$ cat src/rtl/mem_port_arbiter.sv
// Round-robin arbiter sharing one memory port between instruction fetch (F) and data (D).
// The winning request is registered onto the bus and held until iMemRdy or timeout.
module mem_port_arbiter #(
  parameter int TIMEOUT = 255,
  parameter int CW      = 8
) (
  input  logic        iClk,
  input  logic        nRst,
  input  logic        iReqF,
  input  logic [31:0] iAddrF,
  output logic        oDoneF,
  output logic [31:0] oRDataF,
  input  logic        iReqD,
  input  logic        iWriteD,
  input  logic [31:0] iAddrD,
  input  logic [31:0] iWDataD,
  output logic        oDoneD,
  output logic [31:0] oRDataD,
  output logic        oErr,
  output logic [31:0] oMemAddr,
  output logic [31:0] oMemData,
  output logic        oMemRead,
  output logic        oMemWrite,
  input  logic [31:0] iMemData,
  input  logic        iMemRdy
);

  typedef enum logic [1:0] {IDLE, BUSY, DONE} state_t;

  localparam logic [CW-1:0] TO_LAST = (TIMEOUT == 0) ? '0 : CW'(TIMEOUT - 1);

  state_t        state_q, state_d;
  logic          gnt_q, gnt_d;        // 1 = D granted
  logic          last_q, last_d;      // 1 = D won the previous grant
  logic [CW-1:0] cnt_q, cnt_d;
  logic [31:0]   mem_addr_q, mem_addr_d;
  logic [31:0]   mem_data_q, mem_data_d;
  logic          mem_read_q, mem_read_d;
  logic          mem_write_q, mem_write_d;
  logic [31:0]   rdata_f_q, rdata_f_d;
  logic [31:0]   rdata_d_q, rdata_d_d;
  logic          done_f_q, done_f_d;
  logic          done_d_q, done_d_d;
  logic          err_q, err_d;
  logic          pick_d;
  logic          finish;

  always_comb begin
    state_d     = state_q;
    gnt_d       = gnt_q;
    last_d      = last_q;
    cnt_d       = cnt_q;
    mem_addr_d  = mem_addr_q;
    mem_data_d  = mem_data_q;
    mem_read_d  = mem_read_q;
    mem_write_d = mem_write_q;
    rdata_f_d   = rdata_f_q;
    rdata_d_d   = rdata_d_q;
    done_f_d    = 1'b0;
    done_d_d    = 1'b0;
    err_d       = 1'b0;
    finish      = 1'b0;
    // On a tie the port opposite the previous winner takes the bus.
    pick_d      = iReqD & (~iReqF | ~last_q);

    case (state_q)
      IDLE: begin
        if (iReqF || iReqD) begin
          gnt_d       = pick_d;
          last_d      = pick_d;
          cnt_d       = '0;
          mem_addr_d  = pick_d ? iAddrD : iAddrF;
          mem_data_d  = pick_d ? iWDataD : '0;
          mem_write_d = pick_d & iWriteD;
          mem_read_d  = ~(pick_d & iWriteD);
          state_d     = BUSY;
        end
      end
      BUSY: begin
        if (iMemRdy) begin
          finish = 1'b1;
          if (mem_read_q) begin
            if (gnt_q) rdata_d_d = iMemData;
            else       rdata_f_d = iMemData;
          end
        end else if (TIMEOUT != 0 && cnt_q == TO_LAST) begin
          finish = 1'b1;
          err_d  = 1'b1;
        end else if (cnt_q != '1) begin
          cnt_d = cnt_q + 1'b1;
        end
        if (finish) begin
          mem_read_d  = 1'b0;
          mem_write_d = 1'b0;
          done_f_d    = ~gnt_q;
          done_d_d    = gnt_q;
          state_d     = DONE;
        end
      end
      DONE:    state_d = IDLE;
      default: state_d = IDLE;
    endcase
  end

  always_ff @(posedge iClk or negedge nRst) begin
    if (!nRst) begin
      state_q     <= IDLE;
      gnt_q       <= 1'b0;
      last_q      <= 1'b1;
      cnt_q       <= '0;
      mem_addr_q  <= '0;
      mem_data_q  <= '0;
      mem_read_q  <= 1'b0;
      mem_write_q <= 1'b0;
      rdata_f_q   <= '0;
      rdata_d_q   <= '0;
      done_f_q    <= 1'b0;
      done_d_q    <= 1'b0;
      err_q       <= 1'b0;
    end else begin
      state_q     <= state_d;
      gnt_q       <= gnt_d;
      last_q      <= last_d;
      cnt_q       <= cnt_d;
      mem_addr_q  <= mem_addr_d;
      mem_data_q  <= mem_data_d;
      mem_read_q  <= mem_read_d;
      mem_write_q <= mem_write_d;
      rdata_f_q   <= rdata_f_d;
      rdata_d_q   <= rdata_d_d;
      done_f_q    <= done_f_d;
      done_d_q    <= done_d_d;
      err_q       <= err_d;
    end
  end

  assign oDoneF    = done_f_q;
  assign oDoneD    = done_d_q;
  assign oErr      = err_q;
  assign oRDataF   = rdata_f_q;
  assign oRDataD   = rdata_d_q;
  assign oMemAddr  = mem_addr_q;
  assign oMemData  = mem_data_q;
  assign oMemRead  = mem_read_q;
  assign oMemWrite = mem_write_q;

endmodule
$ cat config.mk
export PLATFORM = asap7
export DESIGN_NAME = mem_port_arbiter
export DESIGN_NICKNAME = d
export VERILOG_FILES = /design/src/rtl/mem_port_arbiter.sv
export SDC_FILE = /design/constraint.sdc
export NUM_CORES = 1
export LEC_CHECK = 0
export ABC_AREA = 0
export BUFFER_PORTS_ARGS = -buffer_cell BUFx2_ASAP7_75t_R
export CAP_MARGIN = 20
export CORE_MARGIN = 2
export CORE_UTILIZATION = 52
export CORNER = BC
export CTS_CLUSTER_SIZE = 12
export DETAILED_ROUTE_END_ITERATION = 10
export GPL_TIMING_DRIVEN = 0
export PLACE_DENSITY = 0.8
export RECOVER_POWER = 50
export SLEW_MARGIN = 5
export SYNTH_ARGS = -nofsm -noshare
export SYNTH_HDL_FRONTEND = slang
export SYNTH_SLANG_ARGS = --single-unit
$ cat constraint.sdc
# times in ps, capacitances in fF
create_clock -name iClk -period 220 [get_ports iClk]
set_clock_uncertainty 10 [all_clocks]
set_input_delay 44 -clock iClk [delete_from_list [all_inputs] [get_ports iClk]]
set_output_delay 44 -clock iClk [all_outputs]
set_load 2 [all_outputs]
Yosys cells after proc, flatten, opt, wreduce, memory -nomap -nowiden
Index checks and enable logic that the tools add are counted.
{"block": "classes", "add_sub_neg": 1, "n_eq_ne": 8, "mux": 24, "bitwise": 7, "n_reduce_logical": 9}
{"op": "$mux W32", "count": 2}
{"op": "$mux W8", "count": 4}
{"op": "$pmux W8 S2", "count": 1}
{"op": "$mux W1", "count": 12}
{"op": "$ne A2 B2 Y1 const B", "count": 5}
{"op": "$add A8 B1 Y8 const B", "count": 1}
{"op": "$eq A8 B8 Y1 const B", "count": 1}
{"op": "$ne A8 B8 Y1 const B", "count": 1}
{"op": "$reduce_and A4 Y1", "count": 2}
{"op": "$reduce_and A5 Y1", "count": 1}
{"op": "$mux W2", "count": 2}
{"op": "$not A1 Y1", "count": 4}
{"op": "$pmux W1 S2", "count": 2}
{"op": "$pmux W2 S2", "count": 1}
{"op": "$reduce_and A2 Y1", "count": 2}
{"op": "$reduce_and A3 Y1", "count": 1}
{"op": "$and A1 B1 Y1", "count": 2}
{"op": "$eq A2 B1 Y1 const B", "count": 1}
{"op": "$logic_not A2 Y1", "count": 1}
{"op": "$reduce_bool A2 Y1", "count": 1}
{"op": "$logic_or A1 B1 Y1", "count": 1}
{"op": "$or A1 B1 Y1", "count": 1}
{"block": "word_totals", "reg_bits": 145, "input_bits": 134, "output_inout_bits": 133, "word_cells": 62}

Longest topological paths before layout
Gate-level depths: netlist of run 1.
{"block": "depth", "depth_word": 7, "ltp_mapped": 6, "ltp_nobuf": 4}

Worst setup path after synthesis of run 1
No wires, ideal clock.
{"block": "synth_path", "kind": "reg-to-reg", "start": "register state_q[0]", "end": "register mem_addr_q[10], in the netlist oMemAddr[10]", "arrival_ps": 170.9, "path_slack_ps": 24.4, "path_stages_with_launch": 7, "path_buffers": 2, "synth_period_minus_slack_ps": 195.6, "cell_sequence": "DFFASRHQNx1 > AND2x2 > OAI21x1 > BUFx2 > BUFx2 > NAND2x1 > OA21x2"}
{"block": "synth_via", "elab_chain_cells": 2}
{"element": "start, declared", "line_no": "32", "source": "state_t state_q, state_d;"}
{"element": "start signal, assigned", "line_no": "121", "source": "state_q <= state_d;"}
{"element": "$logic_not A2 Y1", "line_no": "66", "source": "case (state_q)"}
{"element": "$reduce_and A2 Y1 (no source line)"}
{"element": "end signal, assigned", "line_no": "125", "source": "mem_addr_q <= mem_addr_d;"}
{"element": "end, declared", "line_no": "36", "source": "logic [31:0] mem_addr_q, mem_addr_d;"}
No other way between the ends.
A chain may end at the register's enable or synchronous reset.

Worst setup path after layout of run 1
{"block": "layout_path", "start": "register state_q[1]", "end": "register rdata_d_q[23], in the netlist oRDataD[23]"}
{"block": "layout_via", "elab_chain_cells": 2}
{"element": "$eq A2 B1 Y1", "line_no": "66"}
{"element": "$reduce_and A4 Y1 (no source line)"}
{"element": "end signal, assigned", "line_no": "130", "source": "rdata_d_q <= rdata_d_d;"}
{"element": "end, declared", "line_no": "41", "source": "logic [31:0] rdata_d_q, rdata_d_d;"}
No other way between the ends.

==> results of run 1 <==
-- flip-flops by register name, indices dropped and copies added (netlist names) --
signal and flops:
oDoneD 1, oMemAddr 32, last_q 1, oRDataD 32, oDoneF 1, oMemWrite 1
state_q 2, oErr 1, oMemRead 1, gnt_q 1, cnt_q 8, oRDataF 32
oMemData 32
-- layout by cell type (no fill, tap or decap), types with 2 or more instances in the layout --
cell,n
BUFx2,468
INVx1,146
DFFASRHQNx1,145
TIEHIx1,145
AO21x1,69
OA21x2,67
NAND2x1,64
NOR2x1,38
AO22x1,32
OA211x2,32
BUFx10,16
BUFx3,10
AND3x1,6
BUFx12,6
OR4x1,5
OR3x1,4
AOI211x1,4
AND2x2,4
INVx3,3
OAI21x1,2
NOR3x1,2
BUFx8,2
-- stage by stage --
| stage | setup WS (ps) | TNS [ps] | cell area (µm²) | util [%] |
|---|---|---|---|---|
| after global placement | -83.7 | -1825 | 127 | 68.7 |
| final | 5.29 | 0 | 145 | 78.4 |
| after global routing | 0.653 | 0 | 145 | 78.4 |
| after detailed placement | 3.18 | 0 | 128 | 69.2 |
| after floorplan | 24.4 | 0 | 105 | - |
| after CTS | 0.385 | 0 | 146 | 78.6 |
-- what timing repair did --
action,CTS,global route
hold endpoints to repair,158,7
gates resized for setup,0,3
hold buffers,161,6
setup endpoints to repair,0,30
setup buffers,0,0
-- power breakdown --
group          leakage [nW]  internal, W  switching (W)
Clock                  5.26     0.000674       0.000386
Sequential             16.8      0.00166       0.000321
Combinational          45.9      0.00122        0.00121
-- path summary, 6_finish.rpt --
kind,end,depth (start not counted),slack [ps]
worst max-delay path,oRDataD[23],6,5
worst min-delay path,oRDataD[18],3,2
worst max register to register,oRDataD[23],6,5
worst min register to register,cnt_q[7],1,29
max in group asynchronous,oRDataD[0],5,31
min in group asynchronous,oMemWrite,3,6
-- metal layers --
layer	up-vias	routed length (µm)	track usage (%)
M2	4520	894	20.9
M5	2	205	5.08
M7	-	0	0
M4	179	383	5.35
M6	0	0	0
M3	699	1330	21.0
M1	3206	-	-
-- kinds of logic (layout without fill, tap and decap cells) --
family                    Yosys count  count (layout)  share of synthesized area (%)
AOI/OAI and AO/OA                 211             211                           22.9
buffers and inverters             187             654                           9.61
DFF                               145             145                           55.7
and+or+nand+nor                   127             127                           11.6
other                               1             145                         0.0444
xor gates and xnor gates            1               1                          0.163
-- cell type report --
cell class / count / area share, %
tap: 100 / 2.01
clock inverter: 5 / 0.281
multi-input combinational: 339 / 23.5
clock buffer: 27 / 3.62
buffer: 41 / 2.16
timing repair buffer: 435 / 21.8
inverter: 146 / 4.40
sequential: 145 / 37.8
tie: 145 / 4.37
-- critical path: cells and delay by family (launching register included) --
| family | cells | cell delay (ps) |
|---|---|---|
| buf+inv | 3 | 69 |
| flops | 1 | 50 |
| simple gates | 2 | 48 |
| compound gates | 1 | 17 |
==> results.tsv, run 1 <==
stage	metric	value	unit
floorplan	start_util	53.3	%
place	gp_congestion	0.562	
timing	post-route-period-util	97.6	%
power_and_ir_drop	powerDensity	37600	mW/mm²
cts	numCtsBuffers	17	
timing	relSlewSlack	58.1	%
drt	wire_per_inst	2.04	µm
floorplan	die-area	316	µm²
setup_path	cp_slowest_cell	DFFASRHQNx1	
drt	dr.pass1.iters	4	
worst_hold_path	min-delay-start	iMemData[18]	
timing	slew_viol_final	0	
floorplan	io_pins	267	
setup_path	path_max_fanout	10	
yosys	synth.most_common_cell	INVx1	
timing	fmax	4660	MHz
timing	timing.hold.ws	2.50	ps
yosys	avgSynthCellArea	0.147	µm²
setup_path	crit_arrival	250	ps
yosys	ys.flop_type	DFFASRHQNx1	
drt	drtIter0Drc	178	
drt	viasPerCell	6.22	
cts	clock_path_buffers	2	
cells_and_area	area_delta_synth_final	47.3	%
global_route	grt_pass1_vias	8268	
place	dp.cells	1184	
global_route	grt_use_total	10.6	%
yosys	ys_top_cells_by_count	INVx1 (146), DFFASRHQNx1 (145), AO21x1 (69)	
yosys	synth_area_leader_cell	DFFASRHQNx1	
cts	clk-insertion-delay-late	60	ps
setup_path	max_stage_delay	50	ps
floorplan	core-area	185	µm²
setup_path	cp-startpoint	state_q[1]	
floorplan	rows	50	
run_status	run_status	completed	
power_and_ir_drop	p_total	0.00547	W
cells_and_area	finalNetCount	1404	
setup_path	crit_required	255	ps
cells_and_area	seq_area	55.0	µm²
cts	clock_sinks	145	
yosys	synth_seq_cells	145	
drt	drc	0	
cells_and_area	multi_input_area	34.1	µm²
drt	vias	8606	
drt	antenna_left	0	
yosys	synthDistinctLibCells	28	
floorplan	die_w	17.8	µm
setup_path	critPathKind	reg2reg	
cts	clk_pin_slew	11	ps
setup_path	path_cells	INVx1 > OR5x1 > BUFx3 > BUFx2 > NAND2x1 > OA21x2	
flow_run	cap_violations	0	
yosys	synthCells	672	
drt	routed_wl	2820	µm
setup_path	r2r-start	state_q[1]	
place	hpwl	2060	µm
worst_hold_path	hp-class	in2reg	
cts	cts_tree	built	
cells_and_area	diodes	0	
global_route	grt_max_degree	40	
yosys	synth_warnings	1	
cells_and_area	drive_gt1_share	47.9	%
timing	worst_pin_slew	134	ps
floorplan	die_h	17.8	µm
yosys	async_flop_share	100	%
cts	h-tree-depth	4	
yosys	yosysSeqAreaShare	55.7	%
timing	min_period	215	ps
setup_path	cp-end-kind	register	
yosys	synth_top_area_share	55.7	%
power_and_ir_drop	leakage	67.9	nW
cells_and_area	stdcell_count	1383	
place	io_buffers	265	
global_route	grt_pass1_wl	4360	µm
power_and_ir_drop	vdd_drop_max	0.0100	V
global_route	grt_overflow	0	
timing	hold_viol	0	
cts	root_buffer	BUFx4	
timing	setup_viol	0	
timing	rsz0062_at_grt	no	
yosys	synth_area	98.6	µm²
setup_path	start_kind	register	
cells_and_area	fillers	899	
yosys	yosys-top-cells-area	DFFASRHQNx1 (56%), OA21x2 (6.9%), INVx1 (6.5%)	
(Power assumes the default switching activity.)
==> inputs of run 2 (changes only) <==
- CORE_UTILIZATION: 52 -> 54
- PLACE_DENSITY: 0.8 -> 0.83
- clock period: 220 -> 270 ps (I/O delays scaled with it)
==> results.tsv, run 2 (synthesis gave the netlist of run 1 again) <==
stage	metric	value	unit	change
setup_path	path_max_fanout	10		unchanged
setup_path	crit_required	308	ps	was 255 ps
worst_hold_path	hp-class	in2async		was in2reg
floorplan	start_util	55.4	%	was 53.3%
setup_path	cp_common_cell	BUFx2		
place	io_buffers	265		unchanged
drt	dr.pass1.iters	4		unchanged
floorplan	rows	49		was 50
cells_and_area	final_common_cell	BUFx2		unchanged
cts	h-tree-depth	4		unchanged
floorplan	core-area	178	µm²	was 185 µm²
floorplan	die_w	17.5	µm	was 17.8 µm
cells_and_area	area_delta_synth_final	39.2	%	was 47.3%
timing	worst_pin_slew	184	ps	was 134 ps
cts	root_buffer	BUFx4		unchanged
cts	cts_tree	built		unchanged
drt	viasPerCell	6.29		was 6.22
run_status	run_status	completed		unchanged
place	gp_congestion	0.565		was 0.562
place	hpwl	2020	µm	was 2060 µm
setup_path	cp_slowest_cell	DFFASRHQNx1		unchanged
timing	post-route-period-util	81.7	%	was 97.6%
global_route	grt_pass1_wl	3980	µm	was 4360 µm
drt	antenna_left	0		unchanged
timing	relSlewSlack	42.5	%	was 58.1%
global_route	grt_overflow	0		unchanged
timing	slew_viol_final	0		unchanged
cts	clk-insertion-delay-late	62	ps	was 60 ps
timing	fmax	4530	MHz	was 4660 MHz
timing	min_period	221	ps	was 215 ps
cts	clk_pin_slew	13	ps	was 11 ps
power_and_ir_drop	vdd_drop_max	0.00823	V	was 0.0100 V
floorplan	die_h	17.5	µm	was 17.8 µm
cells_and_area	final_area	137	µm²	was 145 µm²
setup_path	max_stage_delay	55	ps	was 50 ps
timing	hold_viol	0		unchanged
drt	wire_per_inst	2.05	µm	was 2.04 µm
drt	drc	0		unchanged
power_and_ir_drop	powerDensity	31600	mW/mm²	was 37,600 mW/mm²
global_route	grt_use_total	10.2	%	was 10.6%
cts	numCtsBuffers	17		unchanged
cts	clock_path_buffers	2		unchanged
cells_and_area	diodes	0		unchanged
setup_path	path_cells	AND2x2 > OAI21x1 > BUFx2 > BUFx2 > NAND2x1 > OA21x2		was INVx1 > OR5x1 > BUFx3 > BUFx2 > NAND2x1 > OA21x2
cts	clock_sinks	145		unchanged
setup_path	cp-end-kind	register		unchanged
place	placed_area	128	µm²	about the same
floorplan	io_pins	267		unchanged
global_route	grt_pass1_vias	7641		was 8,268
timing	rsz0062_at_grt	no		unchanged
flow_run	cap_violations	0		unchanged
drt	routed_wl	2620	µm	was 2820 µm
cts	cts_resized	0		unchanged
setup_path	crit_arrival	258	ps	was 250 ps
timing	setup_viol	0		unchanged
power_and_ir_drop	leakage	62.9	nW	was 67.9 nW
cells_and_area	final_cell_mix	BUFx2 (370), INVx1 (146), DFFASRHQNx1 (145), TIEHIx1 (145), AO21x1 (69)		was BUFx2 (468), INVx1 (146), DFFASRHQNx1 (145), TIEHIx1 (145), AO21x1 (69)
cells_and_area	drive_gt1_share	43.4	%	was 47.9%
power_and_ir_drop	p_total	0.00434	W	was 0.00547 W
setup_path	start_kind	register		unchanged
drt	drtIter0Drc	131		was 178
floorplan	die-area	307	µm²	was 316 µm²
global_route	grt_max_degree	56		was 40
drt	vias	8053		was 8,606
cells_and_area	finalNetCount	1303		was 1,404
setup_path	critPathKind	reg2reg		unchanged
==> run 2: cell types whose count changed in the layout (fill, tap and decap cells not counted), sizes merged <==
| cell | before | now |
|---|---|---|
| BUF | 503 | 397 |
| INV | 151 | 156 |
==> run 2: path summary, 6_finish.rpt <==
path | slack, ps | depth (start not counted) | from | end
max in group asynchronous | 78 | 4 | nRst | oRDataD[31]
min reg2reg | 30 | 1 | cnt_q[7] | cnt_q[7]
min in group iClk | 5 | 4 | iWriteD | oMemRead
max | 49 | 6 | state_q[0] | oMemAddr[13]
min | 2 | 3 | nRst | oMemAddr[18]
max reg2reg | 49 | 6 | state_q[0] | oMemAddr[13]
==> run 2: final cells by class <==
class	instances	area (µm²)
plain buffers	41	3.08
clock buffers	22	4.32
clock inverters	10	0.860
fillers	879	40.6
inverters	146	6.39
multi-input cells	339	34.1
flip-flops and latches	145	55.0
well taps	98	2.86
tie cells	145	6.34
repair buffers	334	24.3
==> run 2: per-layer routing <==
| metal | wire, µm | global-route usage [%] | share of wire [%] | vias to the layer above |
|---|---|---|---|---|
| M7 | 0 | 0 | 0 | - |
| M6 | 0 | 0 | 0 | 0 |
| M5 | 177 | 4.39 | 6.7 | 0 |
| M4 | 401 | 5.76 | 15 | 151 |
| M3 | 1200 | 19.5 | 46 | 689 |
| M2 | 847 | 20.8 | 32 | 4209 |
| M1 | - | - | - | 3004 |
==> run 2: where the power goes <==
part / total, W / internal, W / leakage [nW] / switching (W)
Clock: 0.000800 / 0.000467 / 4.72 / 0.000334
Sequential: 0.00161 / 0.00135 / 16.8 / 0.000261
Combinational: 0.00192 / 0.000967 / 41.3 / 0.000958
Total: 0.00434 / 0.00279 / 62.9 / 0.00155
==> run 2: critical path, delay by kind of cell, from the launching register on <==
kind | cells | cell delay (ps)
and+or+nand+nor | 2 | 38
DFF | 1 | 55
AOI/OAI and AO/OA | 2 | 34
buffers and inverters | 2 | 63
==> run 2: stage by stage <==
stage | hold WS (ps) | setup WS (ps) | util (%) | instances | setup TNS, ps
after floorplan | 18.2 | 73.2 | - | 816 | 0
after global placement | 28.9 | -41.4 | 71.4 | 1179 | -41.4
after detailed placement | 29.9 | 46.5 | 72.0 | 1182 | 0
after CTS | 0.468 | 52.0 | 77.6 | 1280 | 0
after global routing | -1.05 | 43.9 | 77.2 | 1280 | 0
final | 1.88 | 49.5 | 77.2 | 1280 | 0
==> run 2: repair_timing <==
action                    4_1_cts  5_1_grt
hold buffers                   66        0
hold endpoints to repair      103        0
setup buffers                   0        0
